[config.mk]
export PLATFORM = ihp-sg13g2
export DESIGN_NAME = mem_access_ctrl_flat
export DESIGN_NICKNAME = d
export VERILOG_FILES = /design/src/rtl/mem_pkg.sv /design/src/rtl/mem_access_ctrl_if.sv /design/src/rtl/wbuf_fifo.sv /design/src/rtl/mem_access_ctrl.sv /design/src/flat_wrapper.sv
export SDC_FILE = /design/constraint.sdc
export NUM_CORES = 1
export LEC_CHECK = 0
export BUFFER_PORTS_ARGS = -buffer_cell sg13g2_buf_2
export CORE_ASPECT_RATIO = 0.6
export CORE_MARGIN = 20
export CORE_UTILIZATION = 57
export CTS_BUF_LIST = sg13g2_buf_8
export DETAILED_ROUTE_END_ITERATION = 8
export HOLD_SLACK_MARGIN = 0.06
export PLACE_DENSITY_LB_ADDON = 0.05
export SYNTH_ARGS = -nofsm -noshare
export SYNTH_HDL_FRONTEND = slang
export SYNTH_SLANG_ARGS = --single-unit
export TNS_END_PERCENT = 20
[constraint.sdc]
create_clock -name clk -period 1.5 [get_ports clk]
set_clock_uncertainty 0.05 [all_clocks]
set_input_delay 0.3 -clock clk [delete_from_list [all_inputs] [get_ports clk]]
set_output_delay 0.3 -clock clk [all_outputs]
set_load 0.02 [all_outputs]
[src/rtl/mem_pkg.sv]
// mem_pkg: shared types for the data-memory access controller.
// Refill FSM states, write-buffer entry layout and byte-mask width.
package mem_pkg;

  localparam int MEM_W  = 32;
  localparam int MASK_W = 4;

  typedef enum logic [1:0] {
    IDLE,
    DRAIN,
    READ,
    FILL
  } mem_state_t;

  typedef struct packed {
    logic [MEM_W-1:0]  addr;
    logic [MEM_W-1:0]  data;
    logic [MASK_W-1:0] mask;
  } wbuf_entry_t;

endpackage

[src/rtl/mem_access_ctrl_if.sv]
// mem_access_ctrl_if: M-stage request, RAM port and status bundle.
// slave = controller side, master = pipeline/memory side.
interface mem_access_ctrl_if
  import mem_pkg::*;
#(
  parameter int WIDTH      = 32,
  parameter int WBUF_DEPTH = 4
);

  localparam int CNT_W = $clog2(WBUF_DEPTH) + 1;

  logic              ld_req;
  logic              st_req;
  logic [WIDTH-1:0]  addr;
  logic [WIDTH-1:0]  st_data;
  logic [MASK_W-1:0] st_mask;
  logic              cache_hit;
  logic [WIDTH-1:0]  ram_rdata;
  logic              ram_wready;
  logic              stall;
  logic              cache_fill;
  logic [WIDTH-1:0]  fill_data;
  logic              ram_re;
  logic              ram_we;
  logic [WIDTH-1:0]  ram_addr;
  logic [WIDTH-1:0]  ram_wdata;
  logic [MASK_W-1:0] ram_wmask;
  logic [CNT_W-1:0]  wbuf_count;
  logic [31:0]       miss_cnt;
  logic [31:0]       stall_cnt;

  modport slave (
    input  ld_req, st_req, addr, st_data,
    input  st_mask, cache_hit, ram_rdata,
    input  ram_wready,
    output stall, cache_fill, fill_data,
    output ram_re, ram_we, ram_addr,
    output ram_wdata, ram_wmask, wbuf_count,
    output miss_cnt, stall_cnt
  );

  modport master (
    output ld_req, st_req, addr, st_data,
    output st_mask, cache_hit, ram_rdata,
    output ram_wready,
    input  stall, cache_fill, fill_data,
    input  ram_re, ram_we, ram_addr,
    input  ram_wdata, ram_wmask, wbuf_count,
    input  miss_cnt, stall_cnt
  );

endinterface

[src/rtl/wbuf_fifo.sv]
// wbuf_fifo: store write buffer, circular FIFO with head-entry output.
// Pointers wrap naturally because DEPTH is a power of two.
module wbuf_fifo
  import mem_pkg::*;
#(
  parameter int DEPTH = 4
) (
  input  logic                   clk,
  input  logic                   rst_n,
  input  logic                   push,
  input  logic                   pop,
  input  wbuf_entry_t            wr_entry,
  output wbuf_entry_t            head,
  output logic                   full,
  output logic                   empty,
  output logic [$clog2(DEPTH):0] count
);

  localparam int PW = $clog2(DEPTH);
  localparam int CW = PW + 1;

  wbuf_entry_t   mem_q [DEPTH];
  logic [PW-1:0] head_q;
  logic [PW-1:0] tail_q;
  logic [CW-1:0] cnt_q;
  logic          do_push;
  logic          do_pop;

  assign full    = (cnt_q == CW'(DEPTH));
  assign empty   = (cnt_q == '0);
  assign do_push = push & ~full;
  assign do_pop  = pop & ~empty;
  assign head    = mem_q[head_q];
  assign count   = cnt_q;

  // Entry storage, written at the tail on push.
  always_ff @(posedge clk or negedge rst_n) begin
    if (!rst_n) begin
      for (int i = 0; i < DEPTH; i++) begin
        mem_q[i] <= '0;
      end
    end else if (do_push) begin
      mem_q[tail_q] <= wr_entry;
    end
  end

  // Head/tail pointers and occupancy.
  always_ff @(posedge clk or negedge rst_n) begin
    if (!rst_n) begin
      head_q <= '0;
      tail_q <= '0;
      cnt_q  <= '0;
    end else begin
      if (do_push) tail_q <= tail_q + 1'b1;
      if (do_pop)  head_q <= head_q + 1'b1;
      unique case ({do_push, do_pop})
        2'b10:   cnt_q <= cnt_q + 1'b1;
        2'b01:   cnt_q <= cnt_q - 1'b1;
        default: cnt_q <= cnt_q;
      endcase
    end
  end

endmodule

[src/rtl/mem_access_ctrl.sv]
// mem_access_ctrl: load-miss refill sequencer and store write buffer.
// Optional perf counters: define MEM_ACCESS_CTRL_PERF_EN.
module mem_access_ctrl
  import mem_pkg::*;
#(
  parameter int WIDTH       = 32,
  parameter int RAM_LATENCY = 3,
  parameter int WBUF_DEPTH  = 4
) (
  input logic               clk,
  input logic               rst_n,
  mem_access_ctrl_if.slave  bus
);

  localparam int CW = $clog2(WBUF_DEPTH) + 1;
  localparam int LW =
    (RAM_LATENCY > 1) ? $clog2(RAM_LATENCY) : 1;
  localparam logic [LW-1:0] LAT_M1 =
    LW'(RAM_LATENCY - 1);

  mem_state_t       state_q;
  mem_state_t       state_d;
  logic [LW-1:0]    lat_q;
  logic [WIDTH-1:0] fill_q;
  logic [WIDTH-1:0] word_addr;
  logic             miss;
  logic             drain_ok;
  logic             push;
  logic             pop;
  logic             full;
  logic             empty;
  logic             rd_first;
  logic             rd_done;
  logic             stall_w;
  wbuf_entry_t      wr_entry;
  wbuf_entry_t      head;
  logic [CW-1:0]    count;

  assign word_addr = bus.addr & ~WIDTH'(3);
  assign miss      = bus.ld_req & ~bus.cache_hit;
  assign drain_ok  = (state_q == IDLE) |
                     (state_q == DRAIN);
  assign pop       = drain_ok & ~empty &
                     bus.ram_wready;
  assign push      = (state_q == IDLE) &
                     bus.st_req & ~full;
  assign rd_first  = (state_q == READ) &
                     (lat_q == LAT_M1);
  assign rd_done   = (state_q == READ) &
                     (lat_q == '0);

  assign wr_entry.addr = MEM_W'(word_addr);
  assign wr_entry.data = MEM_W'(bus.st_data);
  assign wr_entry.mask = bus.st_mask;

  wbuf_fifo #(
    .DEPTH(WBUF_DEPTH)
  ) u_wbuf (
    .clk      (clk),
    .rst_n    (rst_n),
    .push     (push),
    .pop      (pop),
    .wr_entry (wr_entry),
    .head     (head),
    .full     (full),
    .empty    (empty),
    .count    (count)
  );

  // State register.
  always_ff @(posedge clk or negedge rst_n) begin
    if (!rst_n) state_q <= IDLE;
    else        state_q <= state_d;
  end

  // Next state: drain buffered stores before a refill read.
  always_comb begin
    state_d = state_q;
    unique case (state_q)
      IDLE:    if (miss)
                 state_d = empty ? READ : DRAIN;
      DRAIN:   if (empty) state_d = READ;
      READ:    if (lat_q == '0) state_d = FILL;
      FILL:    state_d = IDLE;
      default: state_d = IDLE;
    endcase
  end

  // Latency down-counter, loaded on entry to READ.
  always_ff @(posedge clk or negedge rst_n) begin
    if (!rst_n) begin
      lat_q <= '0;
    end else if (state_d == READ &&
                 state_q != READ) begin
      lat_q <= LAT_M1;
    end else if (state_q == READ &&
                 lat_q != '0) begin
      lat_q <= lat_q - 1'b1;
    end
  end

  // Refill word capture on the last READ cycle.
  always_ff @(posedge clk or negedge rst_n) begin
    if (!rst_n)       fill_q <= '0;
    else if (rd_done) fill_q <= bus.ram_rdata;
  end

  // A held load must not see stall while reset is low.
  assign stall_w = rst_n & ((state_q != IDLE) | miss |
                   (bus.st_req & full));

  assign bus.stall      = stall_w;
  assign bus.cache_fill = (state_q == FILL);
  assign bus.fill_data  = fill_q;
  assign bus.ram_re     = rd_first;
  assign bus.ram_we     = pop;
  assign bus.ram_addr   =
    rd_first ? word_addr :
    pop      ? WIDTH'(head.addr) : '0;
  assign bus.ram_wdata  =
    pop ? WIDTH'(head.data) : '0;
  assign bus.ram_wmask  =
    pop ? head.mask : '0;
  assign bus.wbuf_count = count;

`ifdef MEM_ACCESS_CTRL_PERF_EN
  logic [31:0] miss_q;
  logic [31:0] stall_q;

  // Saturating miss and stall-cycle counters.
  always_ff @(posedge clk or negedge rst_n) begin
    if (!rst_n) begin
      miss_q  <= '0;
      stall_q <= '0;
    end else begin
      if (state_q == IDLE && state_d != IDLE &&
          miss_q != '1)
        miss_q <= miss_q + 32'd1;
      if (stall_w && stall_q != '1)
        stall_q <= stall_q + 32'd1;
    end
  end

  assign bus.miss_cnt  = miss_q;
  assign bus.stall_cnt = stall_q;
`else
  assign bus.miss_cnt  = '0;
  assign bus.stall_cnt = '0;
`endif

endmodule

[src/flat_wrapper.sv]
// flat-port wrapper written by rule: the top's interface ports become plain ports
module mem_access_ctrl_flat import mem_pkg::*;
#(
  parameter int WIDTH       = 32,
  parameter int RAM_LATENCY = 3,
  parameter int WBUF_DEPTH  = 4
)
  (clk, rst_n, bus_ld_req, bus_st_req, bus_addr, bus_st_data, bus_st_mask, bus_cache_hit, bus_ram_rdata, bus_ram_wready, bus_stall, bus_cache_fill, bus_fill_data, bus_ram_re, bus_ram_we, bus_ram_addr, bus_ram_wdata, bus_ram_wmask, bus_wbuf_count, bus_miss_cnt, bus_stall_cnt);
  mem_access_ctrl_if #(.WIDTH(WIDTH), .WBUF_DEPTH(WBUF_DEPTH)) bus_i ();
  input logic clk;
  input logic rst_n;
  input wire logic [$bits(bus_i.ld_req)-1:0] bus_ld_req;
  input wire logic [$bits(bus_i.st_req)-1:0] bus_st_req;
  input wire logic [$bits(bus_i.addr)-1:0] bus_addr;
  input wire logic [$bits(bus_i.st_data)-1:0] bus_st_data;
  input wire logic [$bits(bus_i.st_mask)-1:0] bus_st_mask;
  input wire logic [$bits(bus_i.cache_hit)-1:0] bus_cache_hit;
  input wire logic [$bits(bus_i.ram_rdata)-1:0] bus_ram_rdata;
  input wire logic [$bits(bus_i.ram_wready)-1:0] bus_ram_wready;
  output wire logic [$bits(bus_i.stall)-1:0] bus_stall;
  output wire logic [$bits(bus_i.cache_fill)-1:0] bus_cache_fill;
  output wire logic [$bits(bus_i.fill_data)-1:0] bus_fill_data;
  output wire logic [$bits(bus_i.ram_re)-1:0] bus_ram_re;
  output wire logic [$bits(bus_i.ram_we)-1:0] bus_ram_we;
  output wire logic [$bits(bus_i.ram_addr)-1:0] bus_ram_addr;
  output wire logic [$bits(bus_i.ram_wdata)-1:0] bus_ram_wdata;
  output wire logic [$bits(bus_i.ram_wmask)-1:0] bus_ram_wmask;
  output wire logic [$bits(bus_i.wbuf_count)-1:0] bus_wbuf_count;
  output wire logic [$bits(bus_i.miss_cnt)-1:0] bus_miss_cnt;
  output wire logic [$bits(bus_i.stall_cnt)-1:0] bus_stall_cnt;
  assign bus_i.ld_req = bus_ld_req;
  assign bus_i.st_req = bus_st_req;
  assign bus_i.addr = bus_addr;
  assign bus_i.st_data = bus_st_data;
  assign bus_i.st_mask = bus_st_mask;
  assign bus_i.cache_hit = bus_cache_hit;
  assign bus_i.ram_rdata = bus_ram_rdata;
  assign bus_i.ram_wready = bus_ram_wready;
  assign bus_stall = bus_i.stall;
  assign bus_cache_fill = bus_i.cache_fill;
  assign bus_fill_data = bus_i.fill_data;
  assign bus_ram_re = bus_i.ram_re;
  assign bus_ram_we = bus_i.ram_we;
  assign bus_ram_addr = bus_i.ram_addr;
  assign bus_ram_wdata = bus_i.ram_wdata;
  assign bus_ram_wmask = bus_i.ram_wmask;
  assign bus_wbuf_count = bus_i.wbuf_count;
  assign bus_miss_cnt = bus_i.miss_cnt;
  assign bus_stall_cnt = bus_i.stall_cnt;
  mem_access_ctrl #(.WIDTH(WIDTH), .RAM_LATENCY(RAM_LATENCY), .WBUF_DEPTH(WBUF_DEPTH)) u_core (.clk(clk), .rst_n(rst_n), .bus(bus_i));
endmodule
-- After elaboration in Yosys (flattened, before gate mapping)
Index checks and enable logic that the tools add are counted.
- register bits: 315
- bits of input ports: 106
- output and inout bits: 171
- logic and storage cells: 82
- $add $sub $neg: 5
- magnitude comparators: 3
- equal/unequal tests: 9
- muxes and demuxes: 18
- bitwise gates (word level): 19
- reductions and logical operators: 10
- operators by type and width (cell ; count):
    $bwmux 272 ; 1
    $mux 68 ; 3
    $bmux 68 s2 ; 1
    $demux 68 s2 ; 1
    $mux 32 ; 3
    $mux 2 ; 6
    $and 1x1->1 ; 11
    $eq 2x2->1 const B ; 5
    $pmux 2 s4 ; 1
    $reduce_bool 2->1 ; 4
    $ge 3x3->1 const B ; 2
    $not 2->3 ; 2
    $pmux 3 s2 ; 1
    $add 2x1->2 const B ; 2
    $eq 2x1->1 const B ; 2
    $logic_not 2->1 ; 2
    $mux 4 ; 1
    $add 3x1->3 const B ; 1
    $eq 3x3->1 const B ; 1
    $logic_and 1x1->1 ; 3
    $logic_not 3->1 ; 1
    $lt 3x1->1 const B ; 1
    $not 1->1 ; 3
    $or 1x1->1 ; 3
    3 further kinds ; 3

-- Logic depth before layout (Yosys ltp)
Gate-level depths: netlist of the first run.
- word-level depth: 7
- mapped depth: 9
- depth with buffers taken out: 4

-- Cells and area by module
Synthesis of the first run repeated with hierarchy kept, for this count alone.
- cells, all modules: 981
- area, all modules: 27058.8 um^2
- modules (own cells, without submodules) (module ; times used ; cells an instance ; area each (um^2) ; sequential area each (um^2)):
    wbuf_fifo ; 1 ; 711 ; 22816.1 ; 13667.9
    mem_access_ctrl ; 1 ; 270 ; 4242.7 ; 1763.6

-- Worst setup path after synthesis of the first run
OpenSTA, ideal clock, no wires.
- kind: flip-flop to output port
- start point: reg u_core.u_wbuf.head_q[0]
- end point: out bus_ram_addr[19]
- arrival: 1.057 ns
- required time: 1.150 ns
- setup slack: 0.093 ns
- stages on the path, launching flop included: 6
- buffers on the path: 2
- cell sequence: dfrbpq_1 -> buf_1 -> buf_1 -> mux4_1 -> nand2_1 -> o21ai_1
- longest elaborated chain between the ends: 6
- ends and longest elaborated chain (what ; RTL line ; source):
    from (decl) ; wbuf_fifo.sv:23 ; logic [PW-1:0] head_q;
    from (signal assigned) ; wbuf_fifo.sv:55 ; if (do_pop) head_q <= head_q + 1'b1;
    $not 2->3 (not written as such) ; wbuf_fifo.sv:33 ; assign head = mem_q[head_q];
    $bmux 68 s2 ; wbuf_fifo.sv:33 ;
    $mux 68 (not written as such) (2 in series) ; wbuf_fifo.sv:33 ;
    $mux 32 ; mem_access_ctrl.sv:119 ; pop ? WIDTH'(head.addr) : '0;
    $mux 32 ; mem_access_ctrl.sv:118 ; rd_first ? word_addr :
    to (decl) ; flat_wrapper.sv:25 ; output wire logic [$bits(bus_i.ram_addr)-1:0] bus_ram_addr;
No other way between the ends. The select of a mux whose other input is x is not followed.

-- Worst setup path after layout of the first run
- start point: reg u_core.state_q[1]
- end point: out bus_ram_addr[20]
- longest elaborated chain between the ends: 6
- elaborated cells on any way between the ends: 9
- classes of those cells: 2 x eq/ne; 2 x mux; 4 x bitwise; 1 x reduce/logical
- ends and longest elaborated chain (what ; RTL line ; source):
    from (decl) ; mem_access_ctrl.sv:21 ; mem_state_t state_q;
    from (signal assigned) ; mem_access_ctrl.sv:73 ; else state_q <= state_d;
    $eq 2x1->1 or $logic_not 2->1 (tied branches) ; mem_access_ctrl.sv:42, mem_access_ctrl.sv:41 ;
    $or 1x1->1 ; mem_access_ctrl.sv:41 ; assign drain_ok = (state_q == IDLE) |
    $and 1x1->1 (2 in series) ; mem_access_ctrl.sv:43 ; assign pop = drain_ok & ~empty &
    $mux 32 ; mem_access_ctrl.sv:119 ;
    $mux 32 * ; mem_access_ctrl.sv:118 ;
Every way passes the cells marked *; elsewhere a longest branch is shown, timed or not.

==> results.py, run 1 <==
metrics = {
    "final_layout": {
        "layout_common_cells": "dfrbpq_1, mux2_1, buf_2, buf_8, buf_1",
        "final_layout_size_suffix_gt1_frac": 0.303,
        "final_common_cell": "dfrbpq_1",
        "area_growth_pct": 21.3,
        "fillers": 1745,
        "diodes": 0,
        "layout.cells.non_filler": 1381,
        "final_nets": 1487,
        "multi_input_area_mm2": 0.00937,
        "seq_area_mm2": 0.0151,
    },
    "floorplanning": {
        "io_pins": 277,
        "die_w_um": 314,
        "dieHeight_um": 205,
        "taps": 0,
        "num_rows": 42,
        "initial_core_util": 0.592,
        "die-area_mm2": 0.0643,
        "coreArea_mm2": 0.0435,
    },
    "timing": {
        "setup_slack_ns": -0.0529,
        "fmax_ghz": 0.644,
        "fin_crit_sh": 1.04,
        "rsz0062_at_grt": "true",
        "slew_violations": 0,
        "slew_headroom": 0.908,
        "finalHoldViolCount": 0,
        "drv_fanout": 0,
        "final.min_clock_period_ns": 1.55,
        "worst_pin_slew_ns": 0.231,
        "setup_viol": 21,
    },
    "place": {
        "preCtsSetupSlack_ns": -0.0969,
        "gp_congestion": 0.618,
        "place_inst": 1306,
        "dp_hpwl_um": 37400,
        "io_buffers": 208,
    },
    "power": {
        "power_frac_seq": 0.530,
        "p_per_area_mw_per_mm2": 1100,
        "leakage_nw": 1040,
        "p_sw_frac": 0.229,
        "internal-power_w": 0.0265,
        "combPwrFrac": 0.343,
        "vdd_drop_max_mv": 27.9,
        "p_clk_frac": 0.127,
        "switching_power_w": 0.00784,
    },
    "synth": {
        "yosys_register_bits": 307,
        "yosys-top-cells-area": "dfrbpq_1, mux2_1, mux4_1",
        "synth_top_area_cell": "dfrbpq_1",
        "ys_warn_count": 1,
        "synth_cells": 996,
        "yosys.cell_types.count": 26,
        "synth_top_area_frac": 0.584,
        "ys_seq_area_frac": 0.584,
        "syn_avg_cell_area_um2": 25.9,
        "syn-cell-area_mm2": 0.0257,
    },
    "status": {
        "outcome": "complete, but fails checks",
        "violations": "setup timing",
    },
    "job": {
        "maxCapViolations": 0,
    },
    "clock_tree": {
        "cts_sinks": 307,
        "cts_tree": "built",
        "numCtsBuffers": 48,
        "clk_pin_slew_ns": 0.03,
        "cts_htree_levels": 3,
        "cts_root_buf": "buf_8",
        "cts.path.max_buffers": 3,
        "clkLatencyLatePin_ns": 0.28,
    },
    "detailed_routing": {
        "drc_errors": 0,
        "antenna_left": 0,
        "drt-total-wl_um": 48200,
        "drt-pass1-iter-count": 4,
        "vias_per_cell": 6.20,
        "vias": 8569,
        "wl_per_cell_um": 34.9,
        "drt-initial-drc-count": 320,
    },
    "global_route": {
        "overflow": 0,
        "grt_usage": 0.0943,
        "grt_start_max_net_pins": 9,
        "grt_pass1_vias": 9804,
        "antenna_found_initial": 0,
        "grt_first_pass_wirelength_um": 71500,
    },
    "critical_path": {
        "crit_required_ns": 1.15,
        "crit_type": "reg -> out",
        "arrival_ns": 1.20,
        "worst_setup_path_start_kind": "flop",
        "r2r_slack_ns": 0.08,
        "critical_path.max_fanout": 7,
        "worstSetupEndpointType": "output pin",
    },
    "min_path": {
        "hold_path_class": "in -> reg",
    },
}
-- cell families (layout without fill, tap and decap cells) --
| logic type | Yosys count | in the layout | share of synthesized area |
|---|---|---|---|
| mux | 363 | 363 | 0.307 |
| flops | 307 | 307 | 0.584 |
| buf+inv | 173 | 493 | 0.0553 |
| simple gates | 101 | 101 | 0.0340 |
| compound gates | 46 | 46 | 0.0165 |
| xor+xnor | 5 | 5 | 0.00282 |
| other cells | 1 | 66 | 0.000282 |
-- timing repair --
item	CTS	global route
pin swaps	9	18
endpoints found under the hold margin	0	0
setup buffers	12	14
setup endpoints to repair	75	300
resized for setup	85	61
hold buffers	0	0
-- cells in the mapped netlist --
master / count
nor2_2: 1
dfrbpq_1: 307
mux4_1: 66
buf_1: 99
nand2_1: 33
buf_2: 16
and2_1: 39
mux2_1: 297
buf_4: 17
a21oi_1: 6
nand3_1: 1
nor3_1: 6
or3_1: 3
a22oi_1: 1
a221oi_1: 1
nand4_1: 3
buf_8: 5
nor4_2: 1
tielo: 1
nor2_1: 6
xor2_1: 2
nand2b_1: 4
xnor2_1: 3
inv_1: 36
o21ai_1: 38
nor2b_1: 4
-- cell type report --
cell class,instances,area share
inverters,36,0.00639
repair buffers,407,0.159
clock buffers,49,0.0370
clock inverters,1,0.000349
flip-flops and latches,307,0.482
multi-input cells,515,0.300
tie cells,66,0.0153
-- power groups by stage --
stage / Combinational (W) / Clock (W) / Sequential [W]
global placement: 0.0105 / 0 / 0.0182
floorplan: 0.00742 / 0 / 0.0180
detailed placement: 0.0106 / 0 / 0.0182
CTS: 0.0112 / 0.00440 / 0.0182
global route: 0.0125 / 0.00467 / 0.0185
finish: 0.0118 / 0.00436 / 0.0182
-- flip-flops by register name (all words and copies together), names as in the netlist --
signal                flops
u_core.state_q            2
u_core.u_wbuf.tail_q      2
u_core.u_wbuf.count       3
u_core.u_wbuf.head_q      2
u_core.bus.fill_data     32
u_core.lat_q              2
u_core.u_wbuf.mem_q     264
-- critical path, cell delays in order (launching register included) --
cell and delay [ns]:
dfrbpq_2 0.21, nand2b_1 0.08, or3_1 0.17, buf_8 0.12, buf_8 0.09, o21ai_1 0.12, buf_2 0.14
-- final timing paths --
path	start	end	depth (start not counted)
setup / recovery	u_core.state_q[1]$_DFF_PN0_	bus_ram_addr[20]	6
hold / removal	bus_ram_rdata[23]	u_core.bus.fill_data[23]$_DFFE_PN0P_	2
setup reg to reg	u_core.state_q[0]$_DFF_PN0_	u_core.u_wbuf.mem_q[213]$_DFFE_PN0P_	8
hold reg to reg	u_core.u_wbuf.mem_q[185]$_DFFE_PN0P_	u_core.u_wbuf.mem_q[185]$_DFFE_PN0P_	1
max in group asynchronous	rst_n	u_core.u_wbuf.mem_q[17]$_DFFE_PN0P_	4
min in group asynchronous	rst_n	u_core.u_wbuf.mem_q[81]$_DFFE_PN0P_	1
-- per-stage QoR --
step / instance area, um^2 / utilization / hold slack (ns) / power, W / TNS (ns)
floorplan: 26200 / - / 0.240 / 0.0254 / 0
global placement: 28800 / 0.663 / 0.258 / 0.0287 / -3.58
detailed placement: 28800 / 0.663 / 0.259 / 0.0288 / -5.75
CTS: 30600 / 0.704 / 0.125 / 0.0338 / -2.95
global route: 31200 / 0.718 / 0.123 / 0.0357 / -5.27
finish: 31200 / 0.718 / 0.158 / 0.0343 / -0.379
-- routing by layer --
metal | global-route usage | vias up | wire, um
Metal5 | 0 | - | 0
Metal4 | 0.000200 | 0 | 283
Metal3 | 0.172 | 59 | 23400
Metal2 | 0.208 | 4009 | 24500
Metal1 | - | 4501 | -
No activity file was read; power rests on OpenSTA's default activity.
==> run 2: changes to the inputs <==
Settings changed: CORE_UTILIZATION 57 to 58, SETUP_SLACK_MARGIN set to 0.15, SYNTH_HIERARCHICAL set to 1.
==> run 2 against run 1 <==
The flow still finishes with violations (setup timing). Maximum frequency decreased by 6.5%. Non-clock buffer count increased by 22. Setup slack got worse by 0.11 ns. First-iteration DRC count decreased by 14%. Critical path type is now reg -> reg. Critical endpoint is now u_core/state_q[0]$_DFF_PN0_. Highest routed layer unchanged.
==> results.py, run 2 <==
metrics = {
    "status": {
        "outcome": "complete, but fails checks",
        "violations": "setup timing",
    },
    "timing": {
        "slew_violations": 0,
        "slew_headroom": 0.903,
        "fin_crit_sh": 1.11,
        "drv_fanout": 0,
        "rsz0062_at_grt": "true",
        "final.min_clock_period_ns": 1.66,
        "fmax_ghz": 0.602,
        "setup_slack_ns": -0.160,
        "timing.hold.ws_ns": 0.142,
        "finalHoldViolCount": 0,
        "setup_viol": 209,
        "worst_pin_slew_ns": 0.243,
    },
    "critical_path": {
        "cp_common_cell": "buf_1",
        "max_stage_delay_ns": 0.19,
        "cp_slowest_cell": "dfrbpq_2",
        "crit_required_ns": 1.62,
        "crit_type": "reg -> reg",
        "arrival_ns": 1.78,
        "critical_path.max_fanout": 2,
        "worst_setup_path_start_kind": "flop",
        "worstPathCellList": "nor3_2 > or2_1 > buf_1 > buf_1 > buf_1 > buf_1 > buf_1 > buf_1 > buf_1 > buf_1 > buf_1 > buf_1 > buf_1 > buf_1 > buf_1 > buf_1 > buf_1 > o21ai_1",
        "worstSetupEndpointType": "flop",
    },
    "power": {
        "p_per_area_mw_per_mm2": 1040,
        "vdd_drop_max_mv": 10.2,
        "p_clk_frac": 0.130,
        "internal-power_w": 0.0267,
        "power_frac_seq": 0.540,
        "combPwrFrac": 0.330,
        "switching_power_w": 0.00742,
        "p_sw_frac": 0.218,
        "leakage_nw": 1100,
    },
    "final_layout": {
        "postLayoutCoreUtil": 0.726,
        "fillers": 1755,
        "final_layout_size_suffix_gt1_frac": 0.325,
        "largest-register": "u_core/u_wbuf/mem_q",
        "final_nets": 1505,
        "largest_reg_flops": 272,
        "diodes": 0,
        "layout_common_cells": "dfrbpq_1, mux2_1, buf_2, buf_8, buf_1",
        "area_growth_pct": 21.3,
        "final_common_cell": "dfrbpq_1",
        "final_cell_area_mm2": 0.0328,
    },
    "detailed_routing": {
        "drt-total-wl_um": 48500,
        "drt-pass1-iter-count": 4,
        "vias_per_cell": 6.19,
        "drt-initial-drc-count": 274,
        "wl_per_cell_um": 34.7,
        "antenna_left": 0,
        "drc_errors": 0,
        "vias": 8659,
    },
    "floorplanning": {
        "num_rows": 43,
        "die_w_um": 319,
        "dieHeight_um": 207,
        "coreArea_mm2": 0.0453,
        "die-area_mm2": 0.0661,
        "initial_core_util": 0.598,
        "taps": 0,
        "io_pins": 277,
    },
    "synth": {
        "synth_ff_type": "dfrbpq_1",
        "yosys_register_bits": 315,
        "synth_top_area_cell": "dfrbpq_1",
        "ys_seq_area_frac": 0.570,
        "yosys-top-cells-area": "dfrbpq_1, mux2_1, mux4_1",
        "syn_avg_cell_area_um2": 27.6,
        "synth_top_area_frac": 0.570,
        "yosys.cell_types.count": 32,
        "yosysMostFrequentCell": "dfrbpq_1",
        "syn-cell-area_mm2": 0.0271,
        "synth_cells": 981,
        "synth_common_cells": "dfrbpq_1, mux2_1, buf_1, mux4_1, and2_1",
        "ys_warn_count": 5,
    },
    "clock_tree": {
        "cts_htree_levels": 3,
        "clkLatencyLatePin_ns": 0.30,
        "cts.path.max_buffers": 3,
        "cts_tree": "built",
        "ctsHoldBuffers": 0,
        "numCtsBuffers": 49,
        "cts_sinks": 315,
        "cts_root_buf": "buf_8",
        "clk_pin_slew_ns": 0.03,
    },
    "place": {
        "io_buffers": 210,
        "gp_congestion": 0.580,
        "dp_hpwl_um": 36900,
        "place_area_mm2": 0.0299,
    },
    "global_route": {
        "grt_pass1_vias": 9901,
        "grt_usage": 0.0922,
        "grt_first_pass_wirelength_um": 71500,
        "overflow": 0,
        "antenna_found_initial": 0,
        "grt_start_max_net_pins": 9,
    },
    "job": {
        "maxCapViolations": 0,
    },
    "min_path": {
        "hold_path_class": "in -> reg",
    },
}
run 2: kinds of logic (layout without fill, tap and decap cells):
logic type / Yosys count / in the layout / synth area share
muxes: 373 / 373 / 0.302
DFF: 315 / 315 / 0.570
buffers and inverters: 170 / 516 / 0.0821
and+or+nand+nor: 73 / 73 / 0.0257
AOI/OAI and AO/OA: 45 / 45 / 0.0173
xor gates and xnor gates: 4 / 4 / 0.00215
other: 1 / 72 / 0.000268
run 2: per-stage QoR:
stage	worst slack (ns)	std cells	power, W	TNS [ns]
3_5_place_dp	-0.113	1317	0.0286	-15.37
3_3_place_gp	-0.0731	1317	0.0284	-8.90
4_1_cts	-0.111	1376	0.0337	-11.15
6_report	-0.160	1398	0.0341	-8.64
5_1_grt	-0.260	1398	0.0355	-38.52
2_1_floorplan	-0.0481	1052	0.0259	-2.30
run 2: power by group through the flow:
stage	registers, W	clock network [W]	logic, W
after floorplan	0.0183	0	0.00766
after global placement	0.0185	0	0.00993
after detailed placement	0.0185	0	0.0100
after CTS	0.0184	0.00448	0.0108
after global routing	0.0188	0.00477	0.0119
final	0.0184	0.00443	0.0112
run 2: layer usage:
layer / up-vias / part of all wire / routed length [um] / track usage
Metal5: - / 0 / 0 / 0
Metal4: 0 / 0.0040 / 195 / 0
Metal3: 53 / 0.48 / 23100 / 0.167
Metal2: 4040 / 0.52 / 25200 / 0.206
Metal1: 4566 / - / - / -
run 2: path summary, 6_finish.rpt:
check | from | depth (start not counted) | slack, ns | endpoint
setup reg to reg | u_core/u_wbuf/count[0]$_DFFE_PN0P_ | 18 | -0.16 | u_core/state_q[0]$_DFF_PN0_
max in group asynchronous | rst_n | 4 | 0.67 | u_core/bus.fill_data[29]$_DFFE_PN0P_
min in group asynchronous | rst_n | 1 | 0.20 | u_core/lat_q[0]$_DFFE_PN0P_
hold reg to reg | u_core/u_wbuf/mem_q[251]$_DFFE_PN0P_ | 1 | 0.27 | u_core/u_wbuf/mem_q[251]$_DFFE_PN0P_
hold / removal | bus_ram_rdata[24] | 2 | 0.14 | u_core/bus.fill_data[24]$_DFFE_PN0P_
setup / recovery | u_core/u_wbuf/count[0]$_DFFE_PN0P_ | 18 | -0.16 | u_core/state_q[0]$_DFF_PN0_
run 2: final cells by class:
class | count | area, um^2 | share of cell area
Clock inverter | 1 | 10.9 | 0.000332
Tie cell | 72 | 523 | 0.0159
Clock buffer | 49 | 1160 | 0.0352
Inverter | 37 | 214 | 0.00652
Timing Repair Buffer | 429 | 6050 | 0.184
Sequential cell | 315 | 15400 | 0.470
Multi-Input combinational cell | 495 | 9440 | 0.288
run 2: timing repair:
action                                  CTS  global route
endpoints found under the setup margin  337           346
gates resized for setup                  90            66
pin swaps                                11             9
setup buffers                             9            22
run 2: critical path: cells and delay by family, from the launching register on:
| kind | cells | cell delay [ns] |
|---|---|---|
| AO/OA/AOI/OAI | 1 | 0.05 |
| buffers and inverters | 15 | 1.00 |
| flip-flops | 1 | 0.19 |
| AND/OR/NAND/NOR | 2 | 0.24 |
==> run 3: changes to the inputs <==
Settings changed: TNS_END_PERCENT 20 to not set.
==> run 3 against run 2 <==
The run still ends with setup timing unresolved. Largest cell class unchanged. Setup slack got worse by 0.13 ns. Sequential share of layout area is 1.7 points lower. Clock power about the same. Critical path type unchanged. Final area is 3.9% higher. Count of clock-buffer cells in the layout unchanged. Largest power group unchanged.
==> results.py, run 3 (synthesis gave the netlist of run 2 again) <==
metrics = {
    "place": {
        "io_buffers": 210,
        "place_inst": 1321,
        "gp_congestion": 0.596,
        "dp_hpwl_um": 37600,
        "preCtsSetupSlack_ns": -0.222,
    },
    "timing": {
        "fin_crit_sh": 1.19,
        "setup_slack_ns": -0.285,
        "drv_fanout": 0,
        "finalHoldViolCount": 0,
        "worst_pin_slew_ns": 0.249,
        "slew_violations": 0,
        "rsz0062_at_grt": "true",
        "fmax_ghz": 0.560,
        "tns_ns": -38.00,
        "setup_viol": 343,
        "slew_headroom": 0.901,
        "final.min_clock_period_ns": 1.79,
    },
    "floorplanning": {
        "die_w_um": 319,
        "initial_core_util": 0.598,
        "taps": 0,
        "coreArea_mm2": 0.0453,
        "io_pins": 277,
        "die-area_mm2": 0.0661,
        "num_rows": 43,
        "dieHeight_um": 207,
    },
    "detailed_routing": {
        "drc_errors": 0,
        "vias": 8823,
        "antenna_left": 0,
        "wl_per_cell_um": 35.3,
        "vias_per_cell": 6.18,
        "drt-pass1-iter-count": 4,
        "drt-initial-drc-count": 272,
        "drt-total-wl_um": 50400,
    },
    "critical_path": {
        "crit_buf_inv": 14,
        "critical_path.max_fanout": 4,
        "worst_setup_path_start_kind": "flop",
        "worstSetupEndpointType": "flop",
        "crit_required_ns": 1.61,
        "crit_type": "reg -> reg",
        "path_delay_family": "buffers and inverters",
        "cp_slowest_cell": "dfrbpq_2",
        "worstPathCellList": "buf_8 > nor3_2 > buf_1 > buf_1 > buf_1 > buf_1 > buf_1 > buf_1 > buf_1 > buf_1 > buf_1 > buf_1 > buf_1 > buf_1 > buf_2 > o21ai_1 > a21oi_2 > o21ai_1",
        "max_stage_delay_ns": 0.20,
        "path_depth": 18,
        "arrival_ns": 1.90,
        "r2r_cells": 18,
        "cp_common_cell": "buf_1",
    },
    "job": {
        "maxCapViolations": 0,
    },
    "power": {
        "leakage_nw": 1070,
        "p_clk_frac": 0.127,
        "combPwrFrac": 0.342,
        "switching_power_w": 0.00757,
        "p_per_area_mw_per_mm2": 1020,
        "p_sw_frac": 0.218,
        "vdd_drop_max_mv": 10.7,
        "internal-power_w": 0.0272,
        "power_frac_seq": 0.531,
    },
    "clock_tree": {
        "ctsHoldBuffers": 0,
        "cts_sinks": 315,
        "clk_pin_slew_ns": 0.03,
        "clkLatencyLatePin_ns": 0.29,
        "numCtsBuffers": 49,
        "cts_tree": "built",
        "cts_htree_levels": 3,
        "cts.path.max_buffers": 3,
        "cts_root_buf": "buf_8",
    },
    "status": {
        "violations": "setup timing",
        "outcome": "complete, but fails checks",
    },
    "final_layout": {
        "final_layout_size_suffix_gt1_frac": 0.327,
        "layout.cells.non_filler": 1428,
        "diodes": 0,
        "seq_area_mm2": 0.0154,
        "area_growth_pct": 26.0,
        "final_nets": 1535,
        "largest-register": "u_core/u_wbuf/mem_q",
        "final_common_cell": "dfrbpq_1",
        "fillers": 1679,
        "layout_common_cells": "dfrbpq_1, mux2_1, buf_2, buf_8, buf_1",
        "largest_reg_flops": 272,
        "multi_input_area_mm2": 0.00945,
    },
    "global_route": {
        "grt_first_pass_wirelength_um": 75000,
        "overflow": 0,
        "grt_usage": 0.0966,
        "grt_pass1_vias": 10100,
        "grt_start_max_net_pins": 9,
        "antenna_found_initial": 0,
    },
    "min_path": {
        "hold_depth": 2,
        "hold_path_class": "in -> reg",
    },
}
## run 3: area by class of cell
| class | instances | share of cell area |
|---|---|---|
| multi-input cells | 495 | 0.277 |
| clock buffers | 49 | 0.0339 |
| inverters | 37 | 0.00601 |
| tie cells | 72 | 0.0153 |
| repair buffers | 459 | 0.214 |
| clock inverters | 1 | 0.000319 |
| flip-flops and latches | 315 | 0.453 |
## run 3: final timing paths
kind	startpoint	end	slack, ns
worst max-delay path	u_core/u_wbuf/count[0]$_DFFE_PN0P_	u_core/lat_q[0]$_DFFE_PN0P_	-0.29
worst min-delay path	bus_ram_rdata[29]	u_core/bus.fill_data[29]$_DFFE_PN0P_	0.16
worst max register to register	u_core/u_wbuf/count[0]$_DFFE_PN0P_	u_core/lat_q[0]$_DFFE_PN0P_	-0.29
worst min register to register	u_core/lat_q[1]$_DFFE_PN0P_	u_core/lat_q[1]$_DFFE_PN0P_	0.26
max in group asynchronous	rst_n	u_core/u_wbuf/mem_q[3]$_DFFE_PN0P_	0.63
min in group asynchronous	rst_n	u_core/u_wbuf/mem_q[194]$_DFFE_PN0P_	0.35
## run 3: layer usage
metal | wire (um) | vias up | track usage
Metal2 | 26900 | 4163 | 0.225
Metal1 | - | 4637 | -
Metal3 | 23400 | 23 | 0.167
Metal4 | 141 | 0 | 0
Metal5 | 0 | - | 0
## run 3: what timing repair did
| item | 4_1_cts | 5_1_grt |
|---|---|---|
| pin swaps | 16 | 18 |
| resized for setup | 149 | 55 |
| setup endpoints to repair | 346 | 347 |
| gates cloned | 0 | 0 |
| setup buffers | 31 | 26 |
## run 3: power groups by stage
stage / registers (W) / clock network (W) / logic (W)
after floorplan: 0.0183 / 0 / 0.00773
after global placement: 0.0185 / 0 / 0.0101
after detailed placement: 0.0185 / 0 / 0.0102
after CTS: 0.0185 / 0.00447 / 0.0113
after global routing: 0.0188 / 0.00475 / 0.0126
final: 0.0185 / 0.00442 / 0.0119
## run 3: through the flow
stage | hold slack, ns | total power [W] | instance area [um^2] | util
CTS | 0.124 | 0.0342 | 33200 | 0.734
global route | 0.107 | 0.0361 | 34100 | 0.754
detailed placement | 0.257 | 0.0287 | 30000 | 0.662
finish | 0.155 | 0.0347 | 34100 | 0.754
global placement | 0.249 | 0.0285 | 30000 | 0.662
floorplan | 0.228 | 0.0260 | 27900 | -
